`src/rtl/hba_qtr_pkg.sv`:
```
// Shared types and constants for the QTR frame scheduler.
// Channel search helper works on a fixed 8-bit mask so every channel count up to 8 shares it.
package hba_qtr_pkg;

    localparam int unsigned RES_W  = 8;
    localparam int unsigned MAX_CH = 8;
    localparam logic [RES_W-1:0] TIMEOUT_VAL = 8'hFF;

    typedef enum logic [2:0] {
        IDLE,
        WAIT,
        SEL,
        START,
        MEAS,
        STORE,
        DONE
    } state_t;

    // Lowest set bit at index >= from; returns MAX_CH when none remains.
    function automatic logic [3:0] first_set(input logic [MAX_CH-1:0] mask, input logic [3:0] from);
        first_set = 4'(MAX_CH);
        for (int unsigned i = MAX_CH; i > 0; i--) begin
            if (mask[i-1] && ((i - 1) >= 32'(from))) first_set = 4'(i - 1);
        end
    endfunction

endpackage

```
`src/rtl/hba_qtr_tick.sv`:
```
// 1 ms prescaler: one-cycle o_tick every TICK_CYCLES clocks, held cleared by i_clr.
module hba_qtr_tick #(
    parameter int unsigned TICK_CYCLES = 60_000
) (
    input  logic i_clk,
    input  logic i_rst_n,
    input  logic i_clr,
    output logic o_tick
);

    localparam int unsigned CW = $clog2(TICK_CYCLES + 1);

    logic [CW-1:0] r_cnt;
    logic          w_wrap;

    assign w_wrap = (r_cnt == CW'(TICK_CYCLES - 1));
    assign o_tick = w_wrap && !i_clr;

    always_ff @(posedge i_clk or negedge i_rst_n) begin
        if (!i_rst_n) begin
            r_cnt <= '0;
        end else if (i_clr || w_wrap) begin
            r_cnt <= '0;
        end else begin
            r_cnt <= r_cnt + 1'b1;
        end
    end

endmodule

```
`src/rtl/hba_qtr_sched.sv`:
```
// Time-shares one QTR discharge engine across NUM_CH sensors, one frame per period,
// keeping a per-channel result bank with above-threshold status.
module hba_qtr_sched
    import hba_qtr_pkg::*;
#(
    parameter int unsigned CLK_FREQUENCY  = 60_000_000,
    parameter int unsigned NUM_CH         = 4,
    parameter int unsigned CH_W           = $clog2(NUM_CH),
    parameter int unsigned TICK_CYCLES    = CLK_FREQUENCY / 1000,
    parameter int unsigned TIMEOUT_CYCLES = CLK_FREQUENCY / 200
) (
    input  logic                    hba_clk,
    input  logic                    hba_reset_n,
    input  logic                    en,
    input  logic [NUM_CH-1:0]       ch_mask,
    input  logic [7:0]              period,
    input  logic [7:0]              thresh,
    output logic [CH_W-1:0]         eng_sel,
    output logic                    eng_start,
    input  logic                    eng_busy,
    input  logic                    eng_valid,
    input  logic [7:0]              eng_value,
    output logic [RES_W*NUM_CH-1:0] ch_value,
    output logic [NUM_CH-1:0]       ch_wr,
    output logic [NUM_CH-1:0]       above,
    output logic                    thresh_cross,
    output logic                    frame_done
);

    localparam int unsigned WD_W = $clog2(TIMEOUT_CYCLES + 1);

    state_t            r_state;
    logic [NUM_CH-1:0] r_mask;
    logic [CH_W-1:0]   r_ch;
    logic [7:0]        r_pcnt;
    logic [WD_W-1:0]   r_wd;

    logic              w_tick;
    logic [7:0]        w_pnext;
    logic              w_frame_due;
    logic [3:0]        w_first;
    logic [3:0]        w_next;
    logic              w_first_ok;
    logic              w_next_ok;
    logic              w_meas_end;
    logic [RES_W-1:0]  w_result;
    logic              w_above;

    hba_qtr_tick #(
        .TICK_CYCLES(TICK_CYCLES)
    ) u_tick (
        .i_clk  (hba_clk),
        .i_rst_n(hba_reset_n),
        .i_clr  (r_state == IDLE),
        .o_tick (w_tick)
    );

    // The tick of the current cycle counts toward the due check, so frames land exactly period ticks apart.
    assign w_pnext     = (r_pcnt == 8'hFF) ? r_pcnt : r_pcnt + {7'd0, w_tick};
    assign w_frame_due = (w_pnext >= period);
    assign w_first     = first_set(MAX_CH'(ch_mask), 4'd0);
    assign w_next      = first_set(MAX_CH'(r_mask), 4'(r_ch) + 4'd1);
    assign w_first_ok  = !w_first[3];
    assign w_next_ok   = !w_next[3];
    assign w_meas_end  = eng_valid || (r_wd >= WD_W'(TIMEOUT_CYCLES));
    assign w_result    = eng_valid ? eng_value : TIMEOUT_VAL;
    assign w_above     = (w_result > thresh);

    always_ff @(posedge hba_clk or negedge hba_reset_n) begin
        if (!hba_reset_n) begin
            r_state      <= IDLE;
            r_mask       <= '0;
            r_ch         <= '0;
            r_pcnt       <= '0;
            r_wd         <= '0;
            eng_sel      <= '0;
            eng_start    <= 1'b0;
            ch_value     <= '0;
            ch_wr        <= '0;
            above        <= '0;
            thresh_cross <= 1'b0;
            frame_done   <= 1'b0;
        end else begin
            eng_start    <= 1'b0;
            ch_wr        <= '0;
            thresh_cross <= 1'b0;
            frame_done   <= 1'b0;
            r_pcnt       <= (r_state == IDLE) ? 8'd0 : w_pnext;

            case (r_state)
                IDLE, WAIT: begin
                    if (!en) begin
                        r_state <= IDLE;
                    end else if ((r_state == IDLE) || w_frame_due) begin
                        r_mask <= ch_mask;
                        r_pcnt <= '0;
                        if (w_first_ok) begin
                            r_ch    <= CH_W'(w_first);
                            eng_sel <= CH_W'(w_first);
                            r_state <= SEL;
                        end else begin
                            r_state <= WAIT;
                        end
                    end
                end
                SEL: begin
                    if (!en) begin
                        r_state <= IDLE;
                    end else begin
                        r_state   <= START;
                        eng_start <= !eng_busy;
                    end
                end
                START: begin
                    // eng_start is registered, so a high value here means the pulse is on the wire now.
                    if (eng_start) begin
                        r_state <= MEAS;
                        r_wd    <= WD_W'(1);
                    end else if (!en) begin
                        r_state <= IDLE;
                    end else begin
                        eng_start <= !eng_busy;
                    end
                end
                MEAS: begin
                    r_wd <= r_wd + 1'b1;
                    if (w_meas_end) begin
                        ch_value[RES_W*int'(r_ch) +: RES_W] <= w_result;
                        ch_wr[r_ch]  <= 1'b1;
                        above[r_ch]  <= w_above;
                        thresh_cross <= (above[r_ch] != w_above);
                        r_state      <= STORE;
                    end
                end
                STORE: begin
                    if (!en) begin
                        r_state <= IDLE;
                    end else if (w_next_ok) begin
                        r_ch    <= CH_W'(w_next);
                        eng_sel <= CH_W'(w_next);
                        r_state <= SEL;
                    end else begin
                        frame_done <= 1'b1;
                        r_state    <= DONE;
                    end
                end
                DONE: begin
                    r_state <= WAIT;
                end
                default: begin
                    r_state <= IDLE;
                end
            endcase
        end
    end

endmodule

```
`config.mk`:
```
export PLATFORM = ihp-sg13g2
export DESIGN_NAME = hba_qtr_sched
export DESIGN_NICKNAME = d
export VERILOG_FILES = /design/src/rtl/hba_qtr_pkg.sv /design/src/rtl/hba_qtr_tick.sv /design/src/rtl/hba_qtr_sched.sv
export SDC_FILE = /design/constraint.sdc
export NUM_CORES = 1
export LEC_CHECK = 0
export BUFFER_PORTS_ARGS = -buffer_cell sg13g2_buf_2
export CAP_MARGIN = 5
export CELL_PAD_IN_SITES_DETAIL_PLACEMENT = 1
export CELL_PAD_IN_SITES_GLOBAL_PLACEMENT = 1
export CORE_MARGIN = 18
export CORE_UTILIZATION = 46
export CTS_CLUSTER_DIAMETER = 50
export CTS_CLUSTER_SIZE = 7
export DETAILED_ROUTE_END_ITERATION = 16
export PLACE_DENSITY = 0.9
export SLEW_MARGIN = 20
export SYNTH_ARGS = -nofsm -noshare
export SYNTH_HDL_FRONTEND = slang
export SYNTH_SLANG_ARGS = --single-unit
export TNS_END_PERCENT = 1
```
`constraint.sdc`:
```
create_clock -name hba_clk -period 2.3 [get_ports hba_clk]
set_input_delay 0.115 -clock hba_clk [delete_from_list [all_inputs] [get_ports hba_clk]]
set_output_delay 0.115 -clock hba_clk [all_outputs]
set_load 0.005 [all_outputs]
```
==> reports/qor.txt, run 1 <==
Startpoint Class: register
reg2reg path depth: 12
clock skew: 5.11 ps
synth cell count leaders: dfrbpq_1, nor2_1, nand2_1
synth top area cells: dfrbpq_1, mux2_1, nor2_1
Final Hold Fails: 0
count leader, synth: dfrbpq_1
setup ws final: 195 ps
largest net degree at the start of global routing: 17
Remaining Overflow, GRT: 0
FF+latch count, synth: 94
post-CTS setup buffers: 0
Worst-Skew Late Latency: 300 ps
pwr dens: 470 mW/mm^2
r2r setup slk: 190 ps
worst r2r dst: r_pcnt[5]
Syn Nets: 558
RSZ-0062 raised after global routing: false
Worst setup EP type: register
clock transition at the registers of the reported paths: 30 ps
n_diodes: 0
clock buffer depth: 2
area grow syn2layout: 15.6%
leakage: 0.536 uW
width of the die: 177 um
Cells after Synth: 525
DR WL Metal4: 510 um
WP data arrival: 2270 ps
Worst-Margin Slew: 397 ps
sequential fraction of the synthesis area: 0.506
mapped cell area: 0.00910 sq mm
worst r2r src: u_tick.r_cnt[0]
pre-CTS setup slack: 251 ps
# Taps: 0
run status: complete, but fails checks
number of H-tree branching levels: 4
initial antenna violation count: 0
core area: 0.0191 sq mm
NetSw: 1010 uW
First-pass DRT Iterations: 4
Fillers: 1242
Initial Utilization: 0.477
required time worst endpoint: 2470 ps
CTS Buf Count: 17
GR Util All Layers: 0.0856
Gate power share: 0.145
DIE AREA: 0.0312 sq mm
post-layout net count: 664
CTS root buf: buf_8
Metal3 Wirelength: 8220 um
sequential power share: 0.545
DR iter-0 viols: 235
max-cap viol count: 0
port bufs: 77
Hold Path Class: input port to async pin
Via Count: 4168
clock sinks: 94
Int Power: 3940 uW
Placer Congestion: 0.499
global-route wire length before repair: 30600 um
IR drop worst, VDD: 0.00645 V
Period minus WS final: 2110 ps
final setup fails: 0
Mean Syn Cell Area: 17.3 sq um
largest area contributor in the netlist: dfrbpq_1
CTS tree: built
die height: 177 um
CP Max Fanout: 6
max frequency: 475 MHz
vias per cell: 6.61
max-fanout violation count: 1
ys flop type: dfrbpq_1
wire length per cell: 30.6 um
failing checks: max-fanout violations
relative slew slack: 0.842
fin cells: 631
top cell type's share of synthesized area: 0.506
Sw Ratio: 0.204
Total Wirelength: 19300 um
Metal2 Routed Length: 10600 um
vias in the first global route: 4399
DRC violations left: 0
Max Transition Viols Final: 0
Crit Path Class: register to register
Synth Warn #: 1
total I/O pin count: 78
Row Count: 36
post-route setup TNS: 0 ps
layout cell share with drive strength beyond 1: 0.173
share of total power in the clock network: 0.310
DPL Wire Length: 14800 um
Hold WS: 38.5 ps
fin crit share: 0.915
DP Cell Count: 610
Unique masters post-synth: 37
post-route ant nets: 0
per-stage QoR:
| stage | area (sq um) | util | power, uW |
|---|---|---|---|
| floorplan | 9100 | - | 3160 |
| global placement | 9720 | 0.510 | 3370 |
| detailed placement | 9720 | 0.510 | 3430 |
| CTS | 10500 | 0.551 | 4970 |
| global route | 10500 | 0.552 | 5130 |
| finish | 10500 | 0.552 | 4950 |
worst max path at each step:
stage,from,to,slack (ps),depth (start not counted)
final,u_tick.r_cnt[0],r_pcnt[5],190,12
after global routing,u_tick.r_cnt[0],r_pcnt[5],10,12
after CTS,u_tick.r_cnt[0],r_pcnt[5],240,12
after detailed placement,u_tick.r_cnt[0],r_pcnt[5],250,11
after global placement,u_tick.r_cnt[0],r_pcnt[5],360,12
after floorplan,u_tick.r_cnt[1],r_ch[1],550,11
routing by layer:
layer / share of wire / track usage
Metal2: 0.55 / 0.225
Metal3: 0.43 / 0.125
Metal4: 0.026 / 0.00421
Metal5: 0 / 0
what timing repair did:
action / 4_1_cts / 5_1_grt
hold buffers: 1 / 1
hold endpoints to repair: 1 / 1
resized for setup: 0 / 1
setup endpoints to repair: 0 / 2
state kept, by name, indices dropped and copies added, names as in the netlist:
signal / count
r_pcnt: 8
thresh_cross: 1
ch_value: 32
r_ch: 2
r_wd: 19
eng_start: 1
above: 4
u_tick.r_cnt: 16
r_state: 3
ch_wr: 4
r_mask: 3
frame_done: 1
cells by family after synthesis:
group           Yosys count  synth area share
simple gates            233             0.236
mux                      39            0.0803
flops                    94             0.506
xor+xnor                 19            0.0303
buf+inv                  56            0.0554
compound gates           84            0.0926
power by group through the flow:
stage	Combinational, uW	Sequential, uW	Clock, uW
after floorplan	507	2660	0
after global placement	672	2700	0
after detailed placement	712	2710	0
after CTS	725	2700	1550
after global routing	797	2730	1610
final	717	2700	1530
layout make-up:
cell class                 instances  area (sq um)  area share
timing repair buffer             121          1040      0.0984
sequential                        94          4600       0.437
inverter                          22           120      0.0114
clock buffer                      17           749      0.0712
multi-input combinational        375          4010       0.381
clock inverter                     2          10.9     0.00103
critical path, cell delays in order, from the launching register on:
cell      delay (ps)
dfrbpq_1         220
and4_1           230
nand4_1          140
buf_1            150
buf_1            150
nor3_2           180
a21o_1           120
nand3_1           80
a21o_1           150
a21o_2           150
a21oi_2          150
buf_1            180
nor4_2            70
layout by cell type (no fill, tap or decap), types with 3 or more instances in the layout:
cell | synthesis | layout
nor3_1 | 6 | 6
buf_2 | 3 | 77
nor4_2 | 6 | 7
xnor2_1 | 8 | 8
and4_1 | 8 | 8
nand3_1 | 23 | 23
a21o_1 | 6 | 6
a21oi_1 | 23 | 23
xor2_1 | 11 | 11
buf_1 | 19 | 42
mux2_1 | 36 | 36
or2_1 | 3 | 3
a22oi_1 | 6 | 6
dfrbpq_1 | 94 | 94
nand2_1 | 42 | 42
nor2_1 | 57 | 57
inv_1 | 22 | 24
nand2b_1 | 18 | 18
buf_16 | 0 | 16
nand4_1 | 11 | 11
nor4_1 | 8 | 7
o21ai_1 | 40 | 40
nor2b_1 | 21 | 21
and2_1 | 18 | 18
a221oi_1 | 7 | 7
(Power assumes the default switching activity.)
==> run 2: changes to the inputs <==
--- a/config.mk
+++ b/config.mk
@@ -10,13 +10,15 @@
 export CELL_PAD_IN_SITES_DETAIL_PLACEMENT = 1
 export CELL_PAD_IN_SITES_GLOBAL_PLACEMENT = 1
 export CORE_MARGIN = 18
-export CORE_UTILIZATION = 46
+export CORE_UTILIZATION = 47
+export CTS_BUF_LIST = sg13g2_buf_8
 export CTS_CLUSTER_DIAMETER = 50
 export CTS_CLUSTER_SIZE = 7
 export DETAILED_ROUTE_END_ITERATION = 16
-export PLACE_DENSITY = 0.9
+export PLACE_DENSITY = 0.92
 export SLEW_MARGIN = 20
 export SYNTH_ARGS = -nofsm -noshare
 export SYNTH_HDL_FRONTEND = slang
+export SYNTH_HIERARCHICAL = 1
 export SYNTH_SLANG_ARGS = --single-unit
 export TNS_END_PERCENT = 1
==> run 2 against run 1 <==
The flow finishes with violations (max-fanout violations, negative setup slack). Largest cell class unchanged. Utilization fell by 1.0 points. Final cell count rose by 12%. Area after synthesis rose by 2.6%.
==> reports/qor.txt, run 2 <==
run status: complete, but fails checks (unchanged)
failing checks: max-fanout violations, negative setup slack (was max-fanout violations)
RSZ-0062 raised after global routing: true (was false)
mapped cell area: 0.00934 sq mm (was 0.00910 sq mm)
largest reg by FF count: ch_value (unchanged)
CTS root buf: buf_8 (unchanged)
area grow syn2layout: 14.2% (was 15.6%)
Critical Path, Cell by Cell: nand4_1 > nor4_2 > nand2_1 > nor2_2 > and4_2 > buf_1 > and3_1 > mux2_1 > nand2b_1 > nand2_1 > a221oi_1 > buf_2 > o21ai_1 > a21o_2 > a221oi_1 (was and4_1 > nand4_1 > buf_1 > buf_1 > nor3_2 > a21o_1 > nand3_1 > a21o_1 > a21o_2 > a21oi_2 > buf_1 > nor4_2)
post-route setup TNS: -396 ps (was 0 ps)
ys flop type: dfrbpq_1 (unchanged)
CP bufs+invs: 2 (was 3)
post-route ant nets: 0 (unchanged)
port bufs: 77 (unchanged)
core area: 0.0197 sq mm (was 0.0191 sq mm)
worst r2r dst: r_pcnt[5] (unchanged)
CTS Buf Count: 17 (unchanged)
layout cell share with drive strength beyond 1: 0.171 (was 0.173)
Register Area: 0.00461 sq mm (was 0.00460 sq mm)
Worst-Margin Slew: 365 ps (was 397 ps)
Via Count: 4637 (was 4168)
vias in the first global route: 4695 (was 4399)
First-pass DRT Iterations: 4 (unchanged)
global-route wire length before repair: 32500 um (was 30600 um)
synth top area cells: dfrbpq_1, mux2_1, nor2_1 (unchanged)
Hold WS: 58.5 ps (was 38.5 ps)
Startpoint Class: register (unchanged)
die height: 177 um (about the same)
CP peak stage delay: 210 ps (was 230 ps)
max frequency: 425 MHz (was 475 MHz)
Initial Utilization: 0.475 (was 0.477)
max-fanout violation count: 1 (unchanged)
clock sinks: 94 (unchanged)
Worst-Skew Late Latency: 230 ps (was 300 ps)
Max Transition Viols Final: 0 (unchanged)
IR drop worst, VDD: 0.00885 V (was 0.00645 V)
DRC violations left: 0 (unchanged)
relative slew slack: 0.854 (was 0.842)
WHS Endpoint: eng_start
DPL Wire Length: 15900 um (was 14800 um)
hold_sp: eng_busy
GR Util All Layers: 0.0905 (was 0.0856)
largest area contributor in the netlist: dfrbpq_1 (unchanged)
most common cell after layout, fill and taps aside: dfrbpq_1 (unchanged)
total I/O pin count: 78 (unchanged)
final setup fails: 15 (was 0)
cell with the largest stage delay on the worst path: and4_2 (was and4_1)
Mean Syn Cell Area: 16.5 sq um (was 17.3 sq um)
width of the die: 177 um (about the same)
FF+latch count, synth: 94 (unchanged)
Worst setup EP type: register (unchanged)
pwr dens: 441 mW/mm^2 (was 470 mW/mm^2)
Cells after Synth: 566 (was 525)
clock transition at the registers of the reported paths: 30 ps (about the same)
multi-input logic area: 0.00424 sq mm (was 0.00401 sq mm)
r2r setup slk: -50 ps (was 190 ps)
count leader, synth: dfrbpq_1 (unchanged)
required time worst endpoint: 2380 ps (was 2470 ps)
max reg flops: 32 (unchanged)
n_diodes: 0 (unchanged)
crit-path leading delay family: simple AND/OR/NAND/NOR gates (unchanged)
Row Count: 37 (was 36)
fin crit share: 1.02 (was 0.915)
initial antenna violation count: 0 (unchanged)
sequential fraction of the synthesis area: 0.493 (was 0.506)
Crit Path Class: register to register (unchanged)
number of H-tree branching levels: 4 (unchanged)
DR iter-0 viols: 243 (was 235)
reg2reg path depth: 15 (was 12)
synth cell count leaders: dfrbpq_1, nor2_1, nand2_1 (unchanged)
clock skew: 6.86 ps (was 5.11 ps)
# Taps: 0 (unchanged)
CTS tree: built (unchanged)
setup ws final: -51.7 ps (was 195 ps)
max-cap viol count: 0 (unchanged)
Placer Congestion: 0.479 (was 0.499)
WP data arrival: 2430 ps (was 2270 ps)
clock buffer depth: 2 (unchanged)
Total Wirelength: 21100 um (was 19300 um)
Synth Warn #: 4 (was 1)
Unique masters post-synth: 37 (unchanged)
WHS Path Cells: 3
Final Hold Fails: 0 (unchanged)
wire length per cell: 29.8 um (was 30.6 um)
largest registers: ch_value: 32 flops, r_wd: 19 flops, u_tick/r_cnt: 16 flops (was ch_value: 32 flops, r_wd: 19 flops, u_tick.r_cnt: 16 flops)
Syn Nets: 599 (was 558)
Remaining Overflow, GRT: 0 (unchanged)
worst r2r src: u_tick/r_cnt[14] (was u_tick.r_cnt[0])
top cell type's share of synthesized area: 0.493 (was 0.506)
Hold Path Class: input port to register (was input port to async pin)
Period minus WS final: 2350 ps (was 2110 ps)
Final Power: 4700 uW (was 4950 uW)
Fillers: 1363 (was 1242)
pre-CTS setup slack: -161 ps (was 251 ps)
largest net degree at the start of global routing: 17 (unchanged)
commonest non-fill, non-tap cells in the layout: dfrbpq_1, buf_2, nor2_1 (unchanged)
post-layout net count: 727 (was 664)
CP Max Fanout: 8 (was 6)
leakage: 0.535 uW (was 0.536 uW)
vias per cell: 6.56 (was 6.61)
DIE AREA: 0.0313 sq mm (was 0.0312 sq mm)
## run 2: cell types whose count changed after synthesis, moves of 8 or more
cell / delta
a21oi_1: +14
nor2b_1: -12
nor2_1: +10
inv_1: +9
xnor2_1: +8
nand2_1: +15
or2_1: +8
## run 2: how the worst max path moves through the flow
stage                     start        end  slack, ps  cells past startpoint
2_1_floorplan   u_tick/r_cnt[1]  r_pcnt[5]        -10                     17
5_1_grt         u_tick/r_cnt[1]  r_pcnt[3]       -180                     15
3_5_place_dp   u_tick/r_cnt[14]    r_ch[0]       -160                     15
4_1_cts         u_tick/r_cnt[0]  r_mask[1]        0.7                     14
3_3_place_gp   u_tick/r_cnt[14]  r_mask[1]         -8                     13
6_report       u_tick/r_cnt[14]  r_pcnt[5]        -50                     15
## run 2: worst reg2reg max path: stages (launching register included)
cell and delay (ps):
dfrbpq_1 200, nand4_1 170, nor4_2 170, nand2_1 90, nor2_2 90, and4_2 210
buf_1 110, and3_1 140, mux2_1 190, nand2b_1 90, nand2_1 70, a221oi_1 140
buf_2 130, o21ai_1 60, a21o_2 190, a221oi_1 160
## run 2: cells by family (layout without fill, tap and decap cells)
group,after synthesis,after routing,synth area share
and+or+nand+nor,243,243,0.228
AOI/OAI and AO/OA,113,113,0.124
DFF,94,94,0.493
buffers and inverters,62,203,0.0564
muxes,33,33,0.0663
xor gates and xnor gates,21,21,0.0326
## run 2: stage by stage
stage                     instances  utilization  area (sq um)
after floorplan                 566            -          9360
after global placement          664        0.512         10100
after detailed placement        664        0.512         10100
after CTS                       703        0.540         10600
after global routing            707        0.542         10700
final                           707        0.542         10700
## run 2: cell type report
cell class                 count  share of cell area
sequential                    94               0.432
multi-input combinational    410               0.397
timing repair buffer         139               0.108
clock buffer                  17              0.0376
inverter                      32              0.0165
clock inverter                15             0.00766
## run 2: routing by layer
| metal | global-route usage | share of wire | routed length, um |
|---|---|---|---|
| Metal2 | 0.265 | 0.61 | 12800 |
| Metal3 | 0.113 | 0.35 | 7400 |
| Metal4 | 0.00290 | 0.040 | 843 |
| Metal5 | 0 | 0 | 0 |
## run 2: report_power, final
| group | total, uW | internal [uW] | switching [uW] |
|---|---|---|---|
| clock | 1010 | 559 | 447 |
| sequential | 2820 | 2660 | 156 |
| combinational | 872 | 400 | 471 |
| total | 4700 | 3620 | 1070 |
## run 2: repair_timing
action	in CTS	in global routing
pin swaps	8	13
gates cloned	0	0
endpoints found under the hold margin	0	0
hold buffers	0	0
gates resized for setup	5	1
setup buffers	7	4
endpoints found under the setup margin	15	15
==> run 3: changes to the inputs <==
==> constraint.sdc (replaced) <==
create_clock -name hba_clk -period 2.3 [get_ports hba_clk]
set_input_delay 0.23 -clock hba_clk [delete_from_list [all_inputs] [get_ports hba_clk]]
set_output_delay 0.23 -clock hba_clk [all_outputs]
set_load 0.005 [all_outputs]
==> run 3 against run 2 <==
The run still ends with max-fanout violations, negative setup slack unresolved. Utilization shrank 0.17 points. Clock power is essentially flat. Global-route usage is essentially flat. Clock skew shrank 1.7 ps. Hold slack gained 120 ps. Final cell count shrank 0.71%. Final area shrank 0.31%. Fmax shrank 1.5%. Sequential share of layout area grew 0.13 points. Setup slack lost 35 ps. Flip-flop and latch count is the same. Via count shrank 0.69%. Critical endpoint unchanged. Largest cell class unchanged.
==> reports/qor.txt, run 3 (synthesis gave the netlist of run 2 again) <==
DPL Wire Length: 15400 um (was 15900 um)
global-route wire length before repair: 32700 um (was 32500 um)
IR drop worst, VDD: 0.00809 V (was 0.00885 V)
DR iter-0 viols: 374 (was 243)
Remaining Overflow, GRT: 0 (unchanged)
Core Util, Final: 0.540 (was 0.542)
fin crit share: 1.04 (was 1.02)
CTS root buf: buf_8 (unchanged)
clock sinks: 94 (unchanged)
pre-CTS setup slack: -159 ps (was -161 ps)
commonest non-fill, non-tap cells in the layout: dfrbpq_1, buf_2, nor2_1 (unchanged)
total I/O pin count: 78 (unchanged)
Startpoint Class: register (unchanged)
hold_sp: eng_busy (unchanged)
n_diodes: 0 (unchanged)
core area: 0.0197 sq mm (unchanged)
Hold Path Class: input port to register (unchanged)
pwr dens: 444 mW/mm^2 (was 441 mW/mm^2)
Period minus WS final: 2390 ps (was 2350 ps)
Total Wirelength: 20700 um (was 21100 um)
CP bufs+invs: 2 (unchanged)
DIE AREA: 0.0313 sq mm (unchanged)
crit-path leading delay family: simple AND/OR/NAND/NOR gates (unchanged)
RSZ-0062 raised after global routing: true (unchanged)
run status: complete, but fails checks (unchanged)
First-pass DRT Iterations: 4 (unchanged)
Hold WS: 183 ps (was 58.5 ps)
wire length per cell: 29.5 um (was 29.8 um)
die height: 177 um (unchanged)
largest reg by FF count: ch_value (unchanged)
Max Transition Viols Final: 0 (unchanged)
post-route setup TNS: -621 ps (was -396 ps)
vias per cell: 6.56 (about the same)
layout cell share with drive strength beyond 1: 0.175 (was 0.171)
Row Count: 37 (unchanged)
CTS Buf Count: 17 (unchanged)
GR Util All Layers: 0.0900 (was 0.0905)
vias in the first global route: 4722 (was 4695)
post-layout net count: 722 (was 727)
initial antenna violation count: 0 (unchanged)
cell with the largest stage delay on the worst path: and4_2 (unchanged)
Worst-Skew Late Latency: 230 ps (about the same)
largest registers: ch_value: 32 flops, r_wd: 19 flops, u_tick/r_cnt: 16 flops (unchanged)
most common cell after layout, fill and taps aside: dfrbpq_1 (unchanged)
DRC violations left: 0 (unchanged)
CP peak stage delay: 220 ps (was 210 ps)
max-cap viol count: 0 (unchanged)
Placer Congestion: 0.480 (was 0.479)
number of H-tree branching levels: 4 (unchanged)
CTS tree: built (unchanged)
Critical Path, Cell by Cell: nand4_1 > nor4_2 > nand2_1 > nor2_2 > and4_2 > buf_1 > and3_1 > mux2_1 > nand2b_1 > nand2_1 > a221oi_1 > buf_2 > o21ai_1 > a21o_2 > a221oi_1 (unchanged)
Initial Utilization: 0.475 (unchanged)
required time worst endpoint: 2380 ps (about the same)
port bufs: 77 (unchanged)
Crit Path Class: register to register (unchanged)
leakage: 0.543 uW (was 0.535 uW)
Fillers: 1342 (was 1363)
relative slew slack: 0.854 (about the same)
Worst setup EP type: register (unchanged)
Final Hold Fails: 0 (unchanged)
width of the die: 177 um (unchanged)
max reg flops: 32 (unchanged)
area grow syn2layout: 13.8% (was 14.2%)
largest net degree at the start of global routing: 17 (unchanged)
Worst-Margin Slew: 365 ps (about the same)
Via Count: 4605 (was 4637)
max frequency: 419 MHz (was 425 MHz)
clock skew: 5.16 ps (was 6.86 ps)
CP Max Fanout: 8 (unchanged)
# Taps: 0 (unchanged)
setup ws final: -86.9 ps (was -51.7 ps)
final setup fails: 13 (was 15)
post-route ant nets: 0 (unchanged)
clock buffer depth: 2 (unchanged)
max-fanout violation count: 1 (unchanged)
CP Launch Point: u_tick/r_cnt[6] (was u_tick/r_cnt[14])
worst r2r src: u_tick/r_cnt[6] (was u_tick/r_cnt[14])
WP data arrival: 2460 ps (was 2430 ps)
clock transition at the registers of the reported paths: 30 ps (about the same)
failing checks: max-fanout violations, negative setup slack (unchanged)
-- run 3: timing repair --
action / in CTS / in global routing
hold buffers: 0 / 0
setup endpoints to repair: 15 / 15
gates resized for setup: 5 / 4
setup buffers: 5 / 1
pin swaps: 8 / 3
endpoints found under the hold margin: 0 / 0
-- run 3: path summary, 6_finish.rpt --
check	end	slack (ps)	depth (start not counted)
setup / recovery	r_pcnt[5]	-90	15
hold / removal	eng_start	180	3
setup reg to reg	r_pcnt[5]	-90	15
hold reg to reg	ch_value[27]	290	2
max in group asynchronous	frame_done	1270	4
min in group asynchronous	ch_value[27]	240	1
-- run 3: cell type report --
type,instances,area [sq um],area share
clock buffers,17,401,0.0377
clock inverters,15,81.6,0.00768
inverters,32,176,0.0166
multi-input cells,410,4240,0.399
flip-flops and latches,94,4610,0.434
repair buffers,134,1120,0.106
-- run 3: tightest hold or removal path: stages --
cell and delay, ps:
buf_2 50, nand3b_1 70, a21oi_1 30
-- run 3: power breakdown --
group | switching, uW | internal (uW)
clock | 453 | 559
combinational | 478 | 400
sequential | 161 | 2660
total | 1090 | 3620
-- run 3: metal layers --
metal   wire length (um)  global-route usage  vias to the layer above  part of all wire
Metal1                 -                   -                     2271                 -
Metal2             12400               0.262                     2228              0.60
Metal3              7470               0.113                      106              0.36
Metal4               779             0.00275                        0             0.038
Metal5                 0                   0                        -                 0
-- run 3: per-stage QoR --
step | area, sq um | std cells | total power [uW]
floorplan | 9360 | 566 | 3300
global placement | 10100 | 664 | 3640
detailed placement | 10100 | 664 | 3710
CTS | 10600 | 701 | 4730
global route | 10600 | 702 | 4910
finish | 10600 | 702 | 4710
